`config.mk`:
```
export PLATFORM = ihp-sg13g2
export DESIGN_NAME = lcd_shadow_driver
export DESIGN_NICKNAME = d
export VERILOG_FILES = /design/src/rtl/lcd_pkg.sv /design/src/rtl/lcd_shadow_buf.sv /design/src/rtl/lcd_shadow_driver.sv
export SDC_FILE = /design/constraint.sdc
export NUM_CORES = 1
export LEC_CHECK = 0
export ABC_AREA = 1
export BUFFER_PORTS_ARGS = -buffer_cell sg13g2_buf_1
export CAP_MARGIN = 30
export CORE_MARGIN = 18
export CORE_UTILIZATION = 31
export CTS_BUF_LIST = sg13g2_buf_2
export DETAILED_ROUTE_END_ITERATION = 8
export GPL_ROUTABILITY_DRIVEN = 0
export PLACE_DENSITY = 0.51
export SLEW_MARGIN = 10
export SYNTH_ARGS = -nofsm -noshare
export SYNTH_HDL_FRONTEND = slang
export SYNTH_SLANG_ARGS = --single-unit
```
`constraint.sdc`:
```
create_clock -name CLK -period 1.7 [get_ports CLK]
set_clock_uncertainty 0.2 [all_clocks]
set_input_delay 0.34 -clock CLK [delete_from_list [all_inputs] [get_ports CLK]]
set_output_delay 0.34 -clock CLK [all_outputs]
set_load 0.01 [all_outputs]
```
`src/rtl/lcd_pkg.sv`:
```
// Shared constants and FSM encoding for the LCD shadow driver.
// The optional dirty-row skip is enabled by defining LCD_DIRTY_SKIP_EN.
package lcd_pkg;

    localparam int LCD_ROWS = 2;
    localparam int LCD_COLS = 16;

    localparam logic [7:0] CMD_FUNC_SET = 8'h38;
    localparam logic [7:0] CMD_DISP_ON  = 8'h0C;
    localparam logic [7:0] CMD_ENTRY    = 8'h06;
    localparam logic [7:0] CMD_CLEAR    = 8'h01;
    localparam logic [7:0] CMD_ROW0     = 8'h80;
    localparam logic [7:0] CMD_ROW1     = 8'hC0;
    localparam logic [7:0] CHAR_BLANK   = 8'h20;

    typedef enum logic [2:0] {
        ST_INIT_WAIT,
        ST_INIT_CMD,
        ST_CLR_WAIT,
        ST_ADDR,
        ST_CHAR,
        ST_SCAN_IDLE
    } lcd_state_t;

    function automatic logic [7:0] init_cmd(input logic [1:0] idx);
        case (idx)
            2'd0:    init_cmd = CMD_FUNC_SET;
            2'd1:    init_cmd = CMD_DISP_ON;
            2'd2:    init_cmd = CMD_ENTRY;
            default: init_cmd = CMD_CLEAR;
        endcase
    endfunction

endpackage

```
`src/rtl/lcd_shadow_buf.sv`:
```
// 2-row shadow character buffer: capture write port, async scanner read port.
// Per-row dirty flags exist only when LCD_DIRTY_SKIP_EN is defined.
module lcd_shadow_buf
    import lcd_pkg::*;
#(
    parameter  int COLS  = LCD_COLS,
    localparam int COL_W = $clog2(COLS),
    localparam int PTR_W = $clog2(COLS + 1)
) (
    input  logic             CLK,
    input  logic             RESET,
    input  logic             i_rw,
    input  logic             i_rs,
    input  logic [7:0]       i_data,
    input  logic             i_rd_row,
    input  logic [COL_W-1:0] i_rd_col,
    output logic [7:0]       o_rd_data
`ifdef LCD_DIRTY_SKIP_EN
    ,
    input  logic [1:0]       i_dirty_clr,
    output logic [1:0]       o_dirty
`endif
);

    logic [7:0]       r_cell [LCD_ROWS][COLS];
    logic             r_row;
    logic [PTR_W-1:0] r_col;
    logic             w_wr_en;
    logic [COL_W-1:0] w_wr_col;

    // A column equal to COLS means the pointer ran off-screen; chars are dropped.
    assign w_wr_en  = !i_rw && i_rs && (r_col < PTR_W'(COLS));
    assign w_wr_col = r_col[COL_W-1:0];

    always_ff @(posedge CLK or negedge RESET) begin
        if (!RESET) begin
            r_row <= 1'b0;
            r_col <= '0;
            for (int r = 0; r < LCD_ROWS; r++) begin
                for (int c = 0; c < COLS; c++) begin
                    r_cell[r][c] <= CHAR_BLANK;
                end
            end
        end else if (!i_rw) begin
            if (!i_rs) begin
                if (i_data[7]) begin
                    r_row <= i_data[6];
                    r_col <= PTR_W'(i_data[3:0]);
                end
            end else if (w_wr_en) begin
                r_cell[r_row][w_wr_col] <= i_data;
                r_col                   <= r_col + PTR_W'(1);
            end
        end
    end

    assign o_rd_data = r_cell[i_rd_row][i_rd_col];

`ifdef LCD_DIRTY_SKIP_EN
    logic [1:0] r_dirty;
    logic [1:0] w_dirty_set;

    // A new differing write wins over a same-cycle clear so no change is lost.
    assign w_dirty_set = (w_wr_en && (i_data != r_cell[r_row][w_wr_col])) ?
                         {r_row, ~r_row} : 2'b00;

    always_ff @(posedge CLK or negedge RESET) begin
        if (!RESET) begin
            r_dirty <= 2'b11;
        end else begin
            r_dirty <= (r_dirty & ~i_dirty_clr) | w_dirty_set;
        end
    end

    assign o_dirty = r_dirty;
`endif

endmodule

```
`src/rtl/lcd_shadow_driver.sv`:
```
// Captures the upstream RW/RS/DATA stream into a shadow buffer and refreshes an
// HD44780-style LCD from it. Define LCD_DIRTY_SKIP_EN to refresh only changed rows.
module lcd_shadow_driver
    import lcd_pkg::*;
#(
    parameter int INIT_WAIT_CYC = 20,
    parameter int CLR_WAIT_CYC  = 2,
    parameter int COLS          = LCD_COLS
) (
    input  logic       CLK,
    input  logic       RESET,
    input  logic       RW_IN,
    input  logic       RS_IN,
    input  logic [7:0] DATA_IN,
    output logic       LCD_E,
    output logic       LCD_RS,
    output logic       LCD_RW,
    output logic [7:0] LCD_DATA,
    output logic       INIT_DONE
);

    localparam int CNT_W = 16;
    localparam int COL_W = $clog2(COLS);

    lcd_state_t       r_state, w_state_nx;
    logic             r_phase, w_phase_nx;
    logic [CNT_W-1:0] r_cnt, w_cnt_nx;
    logic             r_row, w_row_nx;
    logic             r_e, w_e_nx;
    logic             r_rs, w_rs_nx;
    logic             r_rw;
    logic [7:0]       r_data, w_data_nx;
    logic             r_done, w_done_nx;
    logic             w_goto_scan, w_pref, w_sel_ok, w_sel_row;
    logic             w_rd_row;
    logic [COL_W-1:0] w_rd_col;
    logic [7:0]       w_rd_data;

    // Read address comes from current state so the fetch never loops through next-state.
    assign w_rd_row = r_row;
    assign w_rd_col = (r_state == ST_CHAR) ? r_cnt[COL_W-1:0] + COL_W'(1) : '0;

`ifdef LCD_DIRTY_SKIP_EN
    logic [1:0] w_dirty, w_dirty_clr;
    assign w_dirty_clr = (r_state == ST_ADDR && !r_phase) ? {r_row, ~r_row} : 2'b00;
`endif

    lcd_shadow_buf #(.COLS(COLS)) u_buf (
        .CLK         (CLK),
        .RESET       (RESET),
        .i_rw        (RW_IN),
        .i_rs        (RS_IN),
        .i_data      (DATA_IN),
        .i_rd_row    (w_rd_row),
        .i_rd_col    (w_rd_col),
        .o_rd_data   (w_rd_data)
`ifdef LCD_DIRTY_SKIP_EN
        ,
        .i_dirty_clr (w_dirty_clr),
        .o_dirty     (w_dirty)
`endif
    );

    always_comb begin
        w_state_nx  = r_state;
        w_phase_nx  = r_phase;
        w_cnt_nx    = r_cnt;
        w_row_nx    = r_row;
        w_e_nx      = 1'b0;
        w_rs_nx     = r_rs;
        w_data_nx   = r_data;
        w_done_nx   = r_done;
        w_goto_scan = 1'b0;
        w_pref      = ~r_row;
        w_sel_ok    = 1'b0;
        w_sel_row   = 1'b0;

        case (r_state)
            ST_INIT_WAIT: begin
                if (r_cnt == CNT_W'(INIT_WAIT_CYC - 1)) begin
                    w_state_nx = ST_INIT_CMD;
                    w_phase_nx = 1'b0;
                    w_cnt_nx   = '0;
                    w_rs_nx    = 1'b0;
                    w_data_nx  = init_cmd(2'd0);
                end else begin
                    w_cnt_nx = r_cnt + CNT_W'(1);
                end
            end
            ST_INIT_CMD: begin
                if (!r_phase) begin
                    w_phase_nx = 1'b1;
                    w_e_nx     = 1'b1;
                end else if (r_cnt == CNT_W'(3)) begin
                    w_state_nx = ST_CLR_WAIT;
                    w_phase_nx = 1'b0;
                    w_cnt_nx   = '0;
                end else begin
                    w_phase_nx = 1'b0;
                    w_cnt_nx   = r_cnt + CNT_W'(1);
                    w_data_nx  = init_cmd(r_cnt[1:0] + 2'd1);
                end
            end
            ST_CLR_WAIT: begin
                if (r_cnt == CNT_W'(CLR_WAIT_CYC - 1)) begin
                    w_done_nx   = 1'b1;
                    w_goto_scan = 1'b1;
                    w_pref      = 1'b0;
                end else begin
                    w_cnt_nx = r_cnt + CNT_W'(1);
                end
            end
            ST_ADDR: begin
                if (!r_phase) begin
                    w_phase_nx = 1'b1;
                    w_e_nx     = 1'b1;
                end else begin
                    w_state_nx = ST_CHAR;
                    w_phase_nx = 1'b0;
                    w_cnt_nx   = '0;
                    w_rs_nx    = 1'b1;
                    w_data_nx  = w_rd_data;
                end
            end
            ST_CHAR: begin
                if (!r_phase) begin
                    w_phase_nx = 1'b1;
                    w_e_nx     = 1'b1;
                end else if (r_cnt == CNT_W'(COLS - 1)) begin
                    w_goto_scan = 1'b1;
                end else begin
                    w_phase_nx = 1'b0;
                    w_cnt_nx   = r_cnt + CNT_W'(1);
                    w_data_nx  = w_rd_data;
                end
            end
            ST_SCAN_IDLE: begin
                w_goto_scan = 1'b1;
            end
            default: begin
                w_state_nx = ST_INIT_WAIT;
                w_cnt_nx   = '0;
                w_phase_nx = 1'b0;
            end
        endcase

        // Pick the next row to refresh; without dirty skip it is always the preferred one.
        if (w_goto_scan) begin
`ifdef LCD_DIRTY_SKIP_EN
            if (w_dirty[w_pref]) begin
                w_sel_ok  = 1'b1;
                w_sel_row = w_pref;
            end else if (w_dirty[~w_pref]) begin
                w_sel_ok  = 1'b1;
                w_sel_row = ~w_pref;
            end
`else
            w_sel_ok  = 1'b1;
            w_sel_row = w_pref;
`endif
            if (w_sel_ok) begin
                w_state_nx = ST_ADDR;
                w_phase_nx = 1'b0;
                w_cnt_nx   = '0;
                w_row_nx   = w_sel_row;
                w_rs_nx    = 1'b0;
                w_data_nx  = w_sel_row ? CMD_ROW1 : CMD_ROW0;
            end else begin
                w_state_nx = ST_SCAN_IDLE;
                w_phase_nx = 1'b0;
            end
        end
    end

    always_ff @(posedge CLK or negedge RESET) begin
        if (!RESET) begin
            r_state <= ST_INIT_WAIT;
            r_phase <= 1'b0;
            r_cnt   <= '0;
            r_row   <= 1'b0;
            r_e     <= 1'b0;
            r_rs    <= 1'b0;
            r_rw    <= 1'b0;
            r_data  <= 8'h00;
            r_done  <= 1'b0;
        end else begin
            r_state <= w_state_nx;
            r_phase <= w_phase_nx;
            r_cnt   <= w_cnt_nx;
            r_row   <= w_row_nx;
            r_e     <= w_e_nx;
            r_rs    <= w_rs_nx;
            r_rw    <= 1'b0;
            r_data  <= w_data_nx;
            r_done  <= w_done_nx;
        end
    end

    assign LCD_E     = r_e;
    assign LCD_RS    = r_rs;
    assign LCD_RW    = r_rw;
    assign LCD_DATA  = r_data;
    assign INIT_DONE = r_done;

endmodule

```
==> After elaboration in Yosys (flattened, before gate mapping) <==
Index checks and enable logic that the tools add are counted.
Widths: inputs -> output; s select.
{ "classes": {"n_bitwise": 7, "mux": 55, "add_sub_neg": 4, "n_eq_ne": 23, "order_cmp": 7, "reduce_logical": 23} }
{ "op_table": {"columns": ["op", "count"], "rows": [
  ["$mux 128", 4],
  ["$bwmux 256", 1],
  ["$demux 128 s1", 1],
  ["$mux 16", 8],
  ["$pmux 16 s6", 1],
  ["$mux 8", 10],
  ["$bmux 8 s4", 1],
  ["$demux 8 s4", 1],
  ["$pmux 8 s4", 1],
  ["$ne 3x3->1 const B", 8],
  ["$pmux 6 s3", 1],
  ["$add 16x1->16 const B", 1],
  ["$eq 16x1->1 const B", 1],
  ["$eq 16x2->1 const B", 1],
  ["$eq 16x4->1 const B", 1],
  ["$eq 16x5->1 const B", 1],
  ["$mux 3", 5],
  ["$mux 5", 3],
  ["$mux 1", 12],
  ["$pmux 3 s4", 1],
  ["$reduce_and 3->1", 4],
  ["$ge 5x5->1 const B", 2],
  ["$not 4->5", 2],
  ["$mux 7", 1],
  ["other kinds (33)", 47]
]} }
{ "word_totals": {"regBits": 294, "word_cells": 161, "output_inout_bits": 12} }

==> Depth between registers and ports, before layout <==
Gate-level depths: netlist of run 1.
{ "logic_depth": {"depth_word": 11, "depth_mapped": 16, "depth_no_buf": 14} }

==> By module <==
A second synthesis of run 1 with hierarchy kept.
{ "hier_totals": {"hier_cells": 1814, "area_unflattened_um2": 27390.1} }
{ "by_module_without_submodules": {"columns": ["module", "seq_area_each_um2", "cells_each", "area_each_um2", "instances"], "rows": [
  ["lcd_shadow_buf", 12835.1, 1589, 24127.9, 1],
  ["lcd_shadow_driver", 1567.6, 225, 3262.3, 1]
]} }

==> Worst setup path after synthesis of run 1 <==
Ideal clock, no wire load.
{ "synth_path": {"kind": "register to register", "startpoint": "register r_state[2]", "endpoint": "register r_data[0], in the netlist LCD_DATA[0]", "path_slack_ns": 0.103, "period_less_slack_ns": 1.597, "n_path_buf": 3, "path_stages_with_launch": 16, "setup_time_ns": 0.121, "arrival_ns": 1.276, "cell_sequence": "dfrbpq_1 > buf_16 > inv_8 > nor3_2 > nand2_1 > o21ai_1 > nand2_2 > nand2_2 > nand2_2 > buf_8 > nand3_1 > nand2_2 > buf_8 > nor2_2 > nor2_1 > a21oi_2"} }
{ "synth_via": {"elab_chain_len": 10} }
{ "synth_lines": {"columns": ["element", "line_no", "source"], "rows": [
  ["from (decl)", "lcd_shadow_driver.sv:25", "lcd_state_t r_state, w_state_nx;"],
  ["from (signal assigned)", "lcd_shadow_driver.sv:187", "r_state <= w_state_nx;"],
  ["$eq 3x3->1", "lcd_shadow_driver.sv:41, lcd_shadow_driver.sv:78", null],
  ["$mux 4", "lcd_shadow_driver.sv:41", "assign w_rd_col = (r_state == ST_CHAR) ? r_cnt[COL_W-1:0] + COL_W'(1) : '0;"],
  ["$not 4->5 (implied by the code)", "lcd_shadow_buf.sv:57", "assign o_rd_data = r_cell[i_rd_row][i_rd_col];"],
  ["$bmux 8 s4", "lcd_shadow_buf.sv:57", null],
  ["$mux 8 (implied by the code) (2 in series)", "lcd_shadow_buf.sv:57", null],
  ["$mux 8", "lcd_shadow_driver.sv:129", "end else if (r_cnt == CNT_W'(COLS - 1)) begin"],
  ["$mux 8", "lcd_shadow_driver.sv:126", "if (!r_phase) begin"],
  ["$pmux 8 s4", "lcd_shadow_driver.sv:78", "case (r_state)"],
  ["$mux 8", "lcd_shadow_driver.sv:148", "if (w_goto_scan) begin"],
  ["to (signal assigned)", "lcd_shadow_driver.sv:194", "r_data <= w_data_nx;"],
  ["to (decl)", "lcd_shadow_driver.sv:32", "logic [7:0] r_data, w_data_nx;"]
]} }
Parallel ways exist; a longest one is shown, timed or not. The select of a mux whose other input is x is not followed.
A chain may end at the register's enable or synchronous reset.

==> Worst setup path in the final report of run 1 <==
{ "layout_path": {"startpoint": "register r_cnt[10]", "endpoint": "register r_cnt[0]"} }
{ "layout_via": {"elab_chain_len": 6} }
{ "layout_lines": {"columns": ["element", "line_no", "source"], "rows": [
  ["from (decl)", "lcd_shadow_driver.sv:27", "logic [CNT_W-1:0] r_cnt, w_cnt_nx;"],
  ["from (signal assigned)", "lcd_shadow_driver.sv:189", "r_cnt <= w_cnt_nx;"],
  ["$eq 16x4->1", "lcd_shadow_driver.sv:129", null],
  ["$mux 1", "lcd_shadow_driver.sv:129", null],
  ["$mux 1", "lcd_shadow_driver.sv:126", null],
  ["$pmux 1 s3", "lcd_shadow_driver.sv:78", null],
  ["$ne 3x3->1 (no source line) or $ne 2x2->1 (tied branches)", null, null],
  ["$reduce_and 6->1 (no source line)", null, null]
]} }
Parallel ways exist; a longest one is shown, timed or not. The select of a mux whose other input is x is not followed.

==> impl_metrics.tcl, run 1 <==
set metrics [dict create \
    vias 13710 \
    worstHoldStart "INIT_DONE$_DFFE_PN0P_" \
    core_um2 85640 \
    clock.fmax_mhz 564.7 \
    rsz0062_at_grt "yes" \
    synth_cells 1749 \
    start_util_pct 31.41 \
    yosysUniqueCellTypes 32 \
    avgViaCountPerCell 6.130 \
    syn_avg_cell_area_um2 15.38 \
    min_to "INIT_DONE$_DFFE_PN0P_" \
    grt_busiest_layer "Metal2" \
    crit_type "flip-flop to flip-flop" \
    maxCapViolCount 0 \
    row_count 77 \
    synth.area.mux_share_pct 0.4722 \
    violations "fanout limit, setup timing" \
    synthSimpleGateAreaFrac_pct 24.45 \
    clock_latency_ns 0.54 \
    synth_compound_area_share_pct 14.54 \
    syn_nets 1761 \
    postRouteAntennaNets 0 \
    reg2reg_slack_ns -0.07 \
    worstMarginPinSlew_ns 0.3645 \
    cts_htree_levels 4 \
    use_metal2_pct 18.07 \
    grt_util_metal4_pct 0.06979 \
    gr-usage-metal3_pct 13.86 \
    grt_use_total_pct 7.910 \
    r2r_cells 12 \
    hold_depth 1 \
    grt_max_degree 17 \
    dp_hpwl_um 50420 \
    area_growth_syn_to_layout_pct 20.43 \
    final_cell_mix "nand2_1, o21ai_1, dfrbpq_1, buf_1, buf_2" \
    outcome "finished with violations" \
    worst_setup_path_end_kind "flip-flop" \
    drv_fanout 1 \
    finalCritPeriodShare_pct 104.2 \
    dpl.cell_count 2061 \
    diodes 0 \
    worst_ep_arrival_time_ns 2.00 \
    power_density_nw_per_um2 592.5 \
    wire_per_inst_um 29.64 \
    ys_ff_latch 294 \
    pre_cts_ws_ns -0.1851 \
    die_h_um 330.6 \
    power.leakage_nw 3474 \
    crit_fanout 6 \
    yosys_warnings 1 \
    die_w_um 330.6 \
    dieArea_um2 109300 \
    clk_pin_slew_ns 0.07 \
    layout_min_cycle_time_ns 1.771 \
    drive_above_1_share_pct 20.04 \
    grt.overflow.total 0 \
    io_buffers 22 \
    synth_comb_area_leader "simple AND/OR/NAND/NOR gates" \
    tapCellCount 0 \
    hold_viol 0 \
    wirelength_um 66270 \
    slew_violations 0 \
    clock_path_buffers 3 \
    final_common_cell "nand2_1" \
    irDropWorstVdd_mv 16.29 \
    startpoint_type "flip-flop" \
    setup_viol 24 \
    antenna_found_initial 1 \
    r2r_end "r_cnt[0]$_DFFE_PN0P_" \
    hold_path_class "flip-flop to flip-flop" \
    cp.required_ns 1.93 \
    seq_area_frac_synth_pct 53.55 \
    dr.pass1.iters 5 \
    r2r-start "r_cnt[10]$_DFFE_PN0P_" \
    clock_sinks 294 \
    cts_tree "done" \
    grt_pass1_wl_um 100000 \
    grt_pass1_vias 14200 \
    clockRootBuffer "buf_2" \
    setup_slack_ns -0.07073 \
    drc_errors 0 \
    instances_no_fill 2236 \
    io_pins 24 \
    cts_buffers 90 \
    relSlewSlack_pct 85.46 \
    post_synth_instance_area_um2 26900 \
    synthXorXnorAreaFrac_pct 0.1079 \
    fin_nets 2210 \
    drt-initial-drc-count 732 \
]
metal layers:
metal | vias to the layer above | wire length, um
Metal1 | 6950 | -
Metal2 | 6485 | 32890
Metal3 | 271 | 31610
Metal4 | 0 | 1765
Metal5 | - | 0
state kept, by name, indices dropped and copies added, names as in the netlist:
name,flops
r_row,1
r_cnt,16
u_buf.r_row,1
r_phase,1
r_state,3
u_buf.r_cell,256
LCD_E,1
LCD_DATA,8
u_buf.r_col,5
INIT_DONE,1
LCD_RS,1
what timing repair did:
action                     CTS  global route
hold buffers                 9             2
hold endpoints to repair    25             8
resized for setup           65            47
setup buffers               23            14
gates cloned                 0             0
pin swaps                   31            24
setup endpoints to repair   22            30
power by group:
| part | internal (mW) | switching, mW | total (mW) |
|---|---|---|---|
| Combinational | 1.35 | 1.56 | 2.91 |
| Clock | 1.18 | 1.84 | 3.02 |
| Sequential | 12.4 | 0.836 | 13.3 |
| Total | 15.0 | 4.23 | 19.2 |
critical path, stage by stage (launching register included):
cell,delay [ns]
dfrbpq_1,0.20
nor2_2,0.06
nand3_1,0.15
nor3_2,0.18
nand2b_1,0.14
nand2_2,0.06
nand2_2,0.10
nand3_1,0.15
inv_4,0.05
nor2_2,0.13
buf_1,0.13
nor2_2,0.04
a21oi_2,0.07
worst max path at each step:
stage,depth (start not counted),end,from
CTS,14,LCD_DATA[2]$_DFFE_PN0P_,r_state[0]$_DFFE_PN0P_
global route,13,r_cnt[14]$_DFFE_PN0P_,r_cnt[0]$_DFFE_PN0P_
detailed placement,14,LCD_DATA[7]$_DFFE_PN0P_,r_cnt[0]$_DFFE_PN0P_
finish,12,r_cnt[0]$_DFFE_PN0P_,r_cnt[10]$_DFFE_PN0P_
floorplan,10,u_buf.r_cell[70]$_DFFE_PN0P_,RS_IN
global placement,13,LCD_DATA[1]$_DFFE_PN0P_,r_cnt[0]$_DFFE_PN0P_
stage by stage:
| stage | hold slack (ns) | utilization, % | total power [mW] | setup TNS, ns | area (um^2) |
|---|---|---|---|---|---|
| finish | 0.08727 | 37.82 | 19.19 | -0.8931 | 32390 |
| global route | 0.06547 | 37.82 | 20.08 | -4.546 | 32390 |
| CTS | 0.01107 | 37.37 | 19.20 | -0.04664 | 32000 |
| detailed placement | 0.07895 | 35.35 | 16.24 | -3.062 | 30280 |
| global placement | 0.07542 | 35.34 | 16.17 | -3.516 | 30260 |
| floorplan | 0.06243 | - | 15.04 | 0 | 26900 |
final cells by class:
cell class / instances / area (um^2)
tie cells: 1 / 7.258
fillers: 5589 / 53250
inverters: 98 / 582.4
clock inverters: 33 / 188.7
multi-input cells: 1235 / 10920
flip-flops and latches: 294 / 14420
clock buffers: 97 / 880.0
repair buffers: 478 / 5398
cells in the mapped netlist:
cell / instances / area share, %
a21o_1: 1 / 0.047
a21oi_1: 90 / 3.0
a21oi_2: 3 / 0.16
a221oi_1: 2 / 0.11
a22oi_1: 4 / 0.16
buf_1: 48 / 1.3
buf_16: 1 / 0.17
buf_2: 39 / 1.3
buf_4: 28 / 1.5
buf_8: 5 / 0.44
dfrbpq_1: 294 / 54
inv_1: 90 / 1.8
inv_2: 4 / 0.11
inv_4: 3 / 0.12
inv_8: 1 / 0.067
mux2_1: 7 / 0.47
nand2_1: 372 / 10
nand2_2: 30 / 1.2
nand2b_1: 118 / 4.0
nand3_1: 150 / 5.1
nand3b_1: 6 / 0.28
nand4_1: 4 / 0.16
nor2_1: 71 / 1.9
nor2_2: 9 / 0.36
nor2b_1: 15 / 0.51
nor3_1: 17 / 0.57
nor3_2: 4 / 0.24
nor4_1: 2 / 0.081
o21ai_1: 327 / 11
or2_1: 1 / 0.034
tielo: 1 / 0.027
xnor2_1: 2 / 0.11
cells by family (layout without fill, tap and decap cells):
group | Yosys count | count (layout)
AND/OR/NAND/NOR | 799 | 799
flip-flops | 294 | 294
other | 1 | 1
buffers and inverters | 219 | 706
AO/OA/AOI/OAI | 427 | 427
XOR/XNOR | 2 | 2
multiplexers | 7 | 7
(Power assumes the default switching activity.)
==> run 2, diff against run 1 <==
--- a/config.mk
+++ b/config.mk
@@ -5,7 +5,7 @@
 export SDC_FILE = /design/constraint.sdc
 export NUM_CORES = 1
 export LEC_CHECK = 0
-export ABC_AREA = 1
+export ABC_AREA = 0
 export BUFFER_PORTS_ARGS = -buffer_cell sg13g2_buf_1
 export CAP_MARGIN = 30
 export CORE_MARGIN = 18
@@ -14,7 +14,6 @@
 export DETAILED_ROUTE_END_ITERATION = 8
 export GPL_ROUTABILITY_DRIVEN = 0
 export PLACE_DENSITY = 0.51
-export SLEW_MARGIN = 10
 export SYNTH_ARGS = -nofsm -noshare
 export SYNTH_HDL_FRONTEND = slang
 export SYNTH_SLANG_ARGS = --single-unit
==> run 2 against run 1 <==
Net effect: non-clock buffer count is 93 lower; critical endpoint is now LCD_DATA[6]$_DFFE_PN0P_; die area is 0.41% lower; first-iteration DRC count is 34% lower; the run still ends with fanout limit, setup timing unresolved; combinational power is 2% higher; sequential share of layout area is 1.8 points higher; design area is 4.0% lower; highest routed layer is now Metal5.
==> impl_metrics.tcl, run 2 <==
set metrics [dict create \
    crit_end "LCD_DATA[6]$_DFFE_PN0P_" \
    start_util_pct 31.36 \
    largest_register_ffs 256 \
    drv_fanout 1 \
    postRouteAntennaNets 0 \
    vias 10730 \
    hold_viol 0 \
    synth.largest_area_cell "dfrbpq_1" \
    drc_errors 0 \
    holdWs_ns 0.07087 \
    r2r_cells 10 \
    relSlewSlack_pct 81.08 \
    grt.overflow.total 0 \
    finalPower_mw 19.63 \
    design_area_um2 31100 \
    yosys_warnings 1 \
    synthXorXnorAreaFrac_pct 0.4880 \
    instances_no_fill 1635 \
    crit_path_start "r_state[2]$_DFFE_PN0P_" \
    tapCellCount 0 \
    synth.area.mux_share_pct 23.79 \
    fin_setup_tns_ns -0.4366 \
    grt_pass1_wl_um 88760 \
    die_w_um 329.9 \
    fin_nets 1603 \
    syn_avg_cell_area_um2 21.52 \
    cpPeakStageDelay_ns 0.20 \
    hold_path_class "primary input to flip-flop" \
    synth_comb_area_leader "multiplexers" \
    topRoutingLayerUsed "Metal5" \
    slew_violations 0 \
    pre_cts_ws_ns -0.1080 \
    p_sw_mw 3.932 \
    rsz0062_at_grt "yes" \
    syn_nets 1256 \
    outcome "finished with violations" \
    grt_pass1_vias 11620 \
    worst_ep_arrival_time_ns 2.00 \
    row_count 77 \
    worst_setup_path_end_kind "flip-flop" \
    r2r-start "r_state[2]$_DFFE_PN0P_" \
    setup_slack_ns -0.07623 \
    power_density_nw_per_um2 631.2 \
    wirelength_um 60220 \
    cp_common_cell "mux2_1" \
    post_synth_instance_area_um2 26770 \
    drive_above_1_share_pct 19.20 \
    synth_compound_area_share_pct 5.996 \
    clockRootBuffer "buf_2" \
    maxCapViolCount 0 \
    final_common_cell "dfrbpq_1" \
    largest_register "u_buf.r_cell" \
    worst-path-buf-inv 3 \
    swShare_pct 20.03 \
    layout_min_cycle_time_ns 1.776 \
    cts_buffers 89 \
    io_buffers 22 \
    synth_top_cell_area_share_pct 53.80 \
    placed_cell_area_um2 29550 \
    reg2reg_slack_ns -0.08 \
    drt-metal2-wl_um 29000 \
    crit_path_top_delay_cell "dfrbpq_1" \
    synth_top_flop_cell "dfrbpq_1" \
    core_um2 85360 \
    area_growth_syn_to_layout_pct 16.17 \
    share_comb_of_total_power_pct 15.1 \
    synth_cells 1244 \
    crit_fanout 8 \
    clock.fmax_mhz 563.0 \
    diodes 0 \
    r2r_end "LCD_DATA[6]$_DFFE_PN0P_" \
    cp.required_ns 1.93 \
    finalCritPeriodShare_pct 104.5 \
    seq_area_frac_synth_pct 53.80 \
    cts_htree_levels 4 \
    final_cell_mix "dfrbpq_1, mux2_1, buf_1, buf_2, o21ai_1" \
    clock_sinks 294 \
    irDropWorstVdd_mv 15.14 \
    yosysUniqueCellTypes 40 \
    dieArea_um2 108800 \
    drt-initial-drc-count 481 \
    power.leakage_nw 3577 \
    dr_wl_metal3_um 30250 \
    seqPwrFrac_pct 69.4 \
    fin_util_pct 36.43 \
    dr.pass1.iters 4 \
    yosysMostFrequentCell "dfrbpq_1" \
    startpoint_type "flip-flop" \
    avgViaCountPerCell 6.565 \
    antenna_found_initial 1 \
    synth_commonest_cells "dfrbpq_1, mux2_1, o21ai_1, nand2_1, buf_1" \
    dpl.cell_count 1474 \
    path_depth 10 \
    cts_tree "done" \
    wire_per_inst_um 36.83 \
    die_h_um 329.9 \
    synthSimpleGateAreaFrac_pct 10.35 \
    setup_viol 8 \
    clock_path_buffers 3 \
    ys_ff_latch 294 \
    p_int_mw 15.69 \
    clk_pin_slew_ns 0.07 \
    clkPwrFrac_pct 15.5 \
    metal4_length_um 951 \
    clock_latency_ns 0.55 \
    cp_top_family "multiplexers" \
    crit_type "flip-flop to flip-flop" \
    yosys-top-cells-area "dfrbpq_1, mux2_1, mux4_1, o21ai_1, nand2_1" \
    grt_max_degree 17 \
    crit_chain "nor2b_2 > and2_1 > buf_8 > buf_16 > buf_2 > mux4_1 > mux2_1 > mux2_1 > a221oi_1 > o21ai_1" \
    io_pins 24 \
    worstMarginPinSlew_ns 0.4743 \
    dp_hpwl_um 45440 \
    grt_use_total_pct 7.236 \
    violations "fanout limit, setup timing" \
]
[run 2: cell types whose count changed in the layout (fill, tap and decap cells not counted), sizes merged, moves of 25 or more]
cell | previous run | this run
nand2 | 402 | 86
mux2 | 7 | 267
o21ai | 327 | 96
nand3 | 150 | 16
nand2b | 118 | 15
buf | 564 | 473
inv | 131 | 68
a21oi | 93 | 36
mux4 | 0 | 40
nor2 | 80 | 54
and2 | 0 | 25
[run 2: cells by family (layout without fill, tap and decap cells)]
kind of cell	Yosys count	count (layout)
buf+inv	159	550
other cells	1	1
simple gates	310	310
compound gates	164	164
mux	307	307
xor+xnor	9	9
flops	294	294
[run 2: layout make-up]
class,count,area (um^2)
inverter,30,166.9
multi-input combinational,790,10960
clock inverter,38,217.7
fill,5296,54260
clock buffer,97,880.0
tie,1,7.258
timing repair buffer,385,4456
sequential,294,14410
[run 2: metal layers]
| metal | vias up | GRT usage (%) |
|---|---|---|
| Metal2 | 5174 | 15.95 |
| Metal4 | 2 | 0 |
| Metal1 | 5409 | - |
| Metal3 | 148 | 13.20 |
| Metal5 | - | 0 |
[run 2: power groups by stage]
stage / Clock (mW) / Combinational (mW) / Sequential [mW]
2_1_floorplan: 0 / 2.19 / 13.3
3_3_place_gp: 0 / 2.88 / 13.8
3_5_place_dp: 0 / 2.93 / 13.8
4_1_cts: 3.02 / 2.97 / 13.7
5_1_grt: 3.37 / 3.24 / 13.8
6_report: 3.04 / 2.96 / 13.6
[run 2: worst register-to-register path, stage delays in order (launching register included)]
cell	delay, ns
dfrbpq_1	0.20
nor2b_2	0.12
and2_1	0.13
buf_8	0.12
buf_16	0.10
buf_2	0.10
mux4_1	0.14
mux2_1	0.12
mux2_1	0.15
a221oi_1	0.18
o21ai_1	0.10
[run 2: worst min-delay path by stage]
| stage | startpoint | to | slack [ns] | depth (start not counted) |
|---|---|---|---|---|
| CTS | DATA_IN[0] | u_buf.r_cell[40]$_DFFE_PN0P_ | 0.05 | 2 |
| global route | DATA_IN[0] | u_buf.r_cell[40]$_DFFE_PN0P_ | 0.02 | 2 |
| global placement | u_buf.r_cell[189]$_DFFE_PN1P_ | u_buf.r_cell[189]$_DFFE_PN1P_ | 0.07 | 2 |
| floorplan | u_buf.r_cell[197]$_DFFE_PN1P_ | u_buf.r_cell[197]$_DFFE_PN1P_ | 0.06 | 2 |
| finish | DATA_IN[0] | u_buf.r_cell[40]$_DFFE_PN0P_ | 0.07 | 2 |
| detailed placement | u_buf.r_cell[181]$_DFFE_PN1P_ | u_buf.r_cell[181]$_DFFE_PN1P_ | 0.08 | 2 |
[run 2: repair_timing]
action	in CTS	in global routing
hold buffers	10	0
pin swaps	18	18
hold endpoints to repair	21	0
gates resized for setup	16	26
setup buffers	10	8
endpoints found under the setup margin	15	29
==> run 3, diff against run 2 <==
--- a/config.mk
+++ b/config.mk
@@ -8,7 +8,6 @@
 export ABC_AREA = 0
 export BUFFER_PORTS_ARGS = -buffer_cell sg13g2_buf_1
 export CAP_MARGIN = 30
-export CORE_MARGIN = 18
 export CORE_UTILIZATION = 31
 export CTS_BUF_LIST = sg13g2_buf_2
 export DETAILED_ROUTE_END_ITERATION = 8
==> run 3 against run 2 <==
Net effect: the flow still finishes with violations (fanout limit, setup timing); clock power is essentially flat; highest routed layer is now Metal4; clock-buffer cell count is the same; critical path type unchanged; critical endpoint is now LCD_DATA[4]$_DFFE_PN0P_; wire length grew 0.39%; total power grew 0.34%; via count is essentially flat; non-clock buffer count grew 2; cell count grew 0.24%; first-iteration DRC count grew 24%; worst setup slack gained 0.014 ns.
==> impl_metrics.tcl, run 3 (synthesized netlist as in run 2, its figures left out) <==
set metrics [dict create \
    outcome "finished with violations" \
    violations "fanout limit, setup timing" \
    pre_cts_ws_ns -0.2581 \
    crit_fanout 8 \
    clock.fmax_mhz 567.4 \
    seqPwrFrac_pct 69.3 \
    cts_htree_levels 4 \
    die_w_um 328.9 \
    p_sw_mw 3.991 \
    postRouteAntennaNets 0 \
    swShare_pct 20.26 \
    io_pins 24 \
    layout_min_cycle_time_ns 1.762 \
    rsz0062_at_grt "yes" \
    fin_util_pct 36.44 \
    grt_use_total_pct 7.322 \
    grt_pass1_wl_um 89480 \
    core_um2 85360 \
    io_buffers 22 \
    largest_register "u_buf.r_cell" \
    drive_above_1_share_pct 19.77 \
    wire_per_inst_um 36.88 \
    crit_chain "nor2_2 > and2_2 > buf_8 > buf_2 > mux4_1 > a221oi_1 > buf_2 > a22oi_1 > a21o_1" \
    p_int_mw 15.70 \
    row_count 77 \
    power_density_nw_per_um2 633.2 \
    dp_hpwl_um 45710 \
    finalCritPeriodShare_pct 103.7 \
    grt_max_degree 17 \
    power.leakage_nw 3567 \
    fin_setup_tns_ns -0.1935 \
    fin_nets 1604 \
    drt-initial-drc-count 595 \
    avgViaCountPerCell 6.553 \
    clockRootBuffer "buf_2" \
    wirelength_um 60450 \
    largest_register_ffs 256 \
    start_util_pct 31.36 \
    worst_ep_arrival_time_ns 1.98 \
    diodes 0 \
    dpl.cell_count 1473 \
    die_h_um 328.9 \
    vias 10740 \
    worstMarginPinSlew_ns 0.4134 \
    cts_tree "done" \
    hold_viol 0 \
    maxCapViolCount 0 \
    clock_sinks 294 \
    drv_fanout 1 \
    grt_pass1_vias 11780 \
    antenna_found_initial 0 \
    clock_latency_ns 0.55 \
    worst_setup_path_end_kind "flip-flop" \
    dieArea_um2 108200 \
    reg2reg_slack_ns -0.06 \
    startpoint_type "flip-flop" \
    clkPwrFrac_pct 15.4 \
    holdWs_ns 0.08019 \
    relSlewSlack_pct 83.51 \
    cpPeakStageDelay_ns 0.27 \
    clock_path_buffers 3 \
    final_cell_mix "dfrbpq_1, mux2_1, buf_1, buf_2, o21ai_1" \
    setup_slack_ns -0.06241 \
    tapCellCount 0 \
    crit_path_top_delay_cell "mux4_1" \
    cts_buffers 88 \
    drc_errors 0 \
    hold_path_class "primary input to flip-flop" \
    instances_no_fill 1639 \
    area_growth_syn_to_layout_pct 16.20 \
    cp_common_cell "buf_2" \
    share_comb_of_total_power_pct 15.3 \
    crit_type "flip-flop to flip-flop" \
    dr.pass1.iters 4 \
    setup_viol 6 \
    clk_pin_slew_ns 0.06 \
    final_common_cell "dfrbpq_1" \
    irDropWorstVdd_mv 7.296 \
    cp.required_ns 1.92 \
    slew_violations 0 \
    grt.overflow.total 0 \
]
[run 3: per-stage QoR]
step | instance area (um^2) | power, mW
floorplan | 26790 | 15.53
global placement | 29300 | 16.75
detailed placement | 29300 | 16.77
CTS | 30710 | 19.70
global route | 31110 | 20.51
finish | 31110 | 19.70
[run 3: metal layers]
layer,up-vias,GRT usage (%),routed length [um]
Metal1,5418,-,-
Metal2,5178,16.56,29970
Metal3,145,12.91,29620
Metal4,0,0.09034,861
Metal5,-,0,0
[run 3: path summary, 6_finish.rpt]
kind,startpoint,endpoint,cells past startpoint
setup / recovery,r_cnt[0]$_DFFE_PN0P_,LCD_DATA[4]$_DFFE_PN0P_,9
hold / removal,DATA_IN[3],u_buf.r_col[3]$_DFFE_PN0P_,3
setup reg to reg,r_cnt[0]$_DFFE_PN0P_,LCD_DATA[4]$_DFFE_PN0P_,9
hold reg to reg,u_buf.r_cell[173]$_DFFE_PN1P_,u_buf.r_cell[173]$_DFFE_PN1P_,2
max in group asynchronous,RESET,u_buf.r_cell[36]$_DFFE_PN0P_,3
min in group asynchronous,RESET,u_buf.r_cell[251]$_DFFE_PN0P_,2
[run 3: timing repair]
action,4_1_cts,5_1_grt
endpoints found under the hold margin,15,6
hold buffers,10,2
endpoints found under the setup margin,17,23
gates resized for setup,23,45
setup buffers,4,14
pin swaps,15,28
[run 3: layout make-up]
type	count	area, um^2
clock buffer	97	880.0
multi-input combinational	790	11010
tie	1	7.258
clock inverter	40	225.0
inverter	30	165.1
timing repair buffer	387	4411
sequential	294	14410
fill	5365	54250
[run 3: power by group through the flow]
| stage | sequential [mW] | combinational (mW) | clock (mW) |
|---|---|---|---|
| 2_1_floorplan | 13.3 | 2.19 | 0 |
| 3_3_place_gp | 13.8 | 2.91 | 0 |
| 3_5_place_dp | 13.8 | 2.96 | 0 |
| 4_1_cts | 13.7 | 3.01 | 3.02 |
| 5_1_grt | 13.8 | 3.30 | 3.37 |
| 6_report | 13.6 | 3.01 | 3.03 |
[run 3: critical path, delay by kind of cell (launching register included)]
family          cells  cell delay (ns)
compound gates      3             0.37
buf+inv             3             0.35
flops               1             0.24
mux                 1             0.27
simple gates        2             0.23
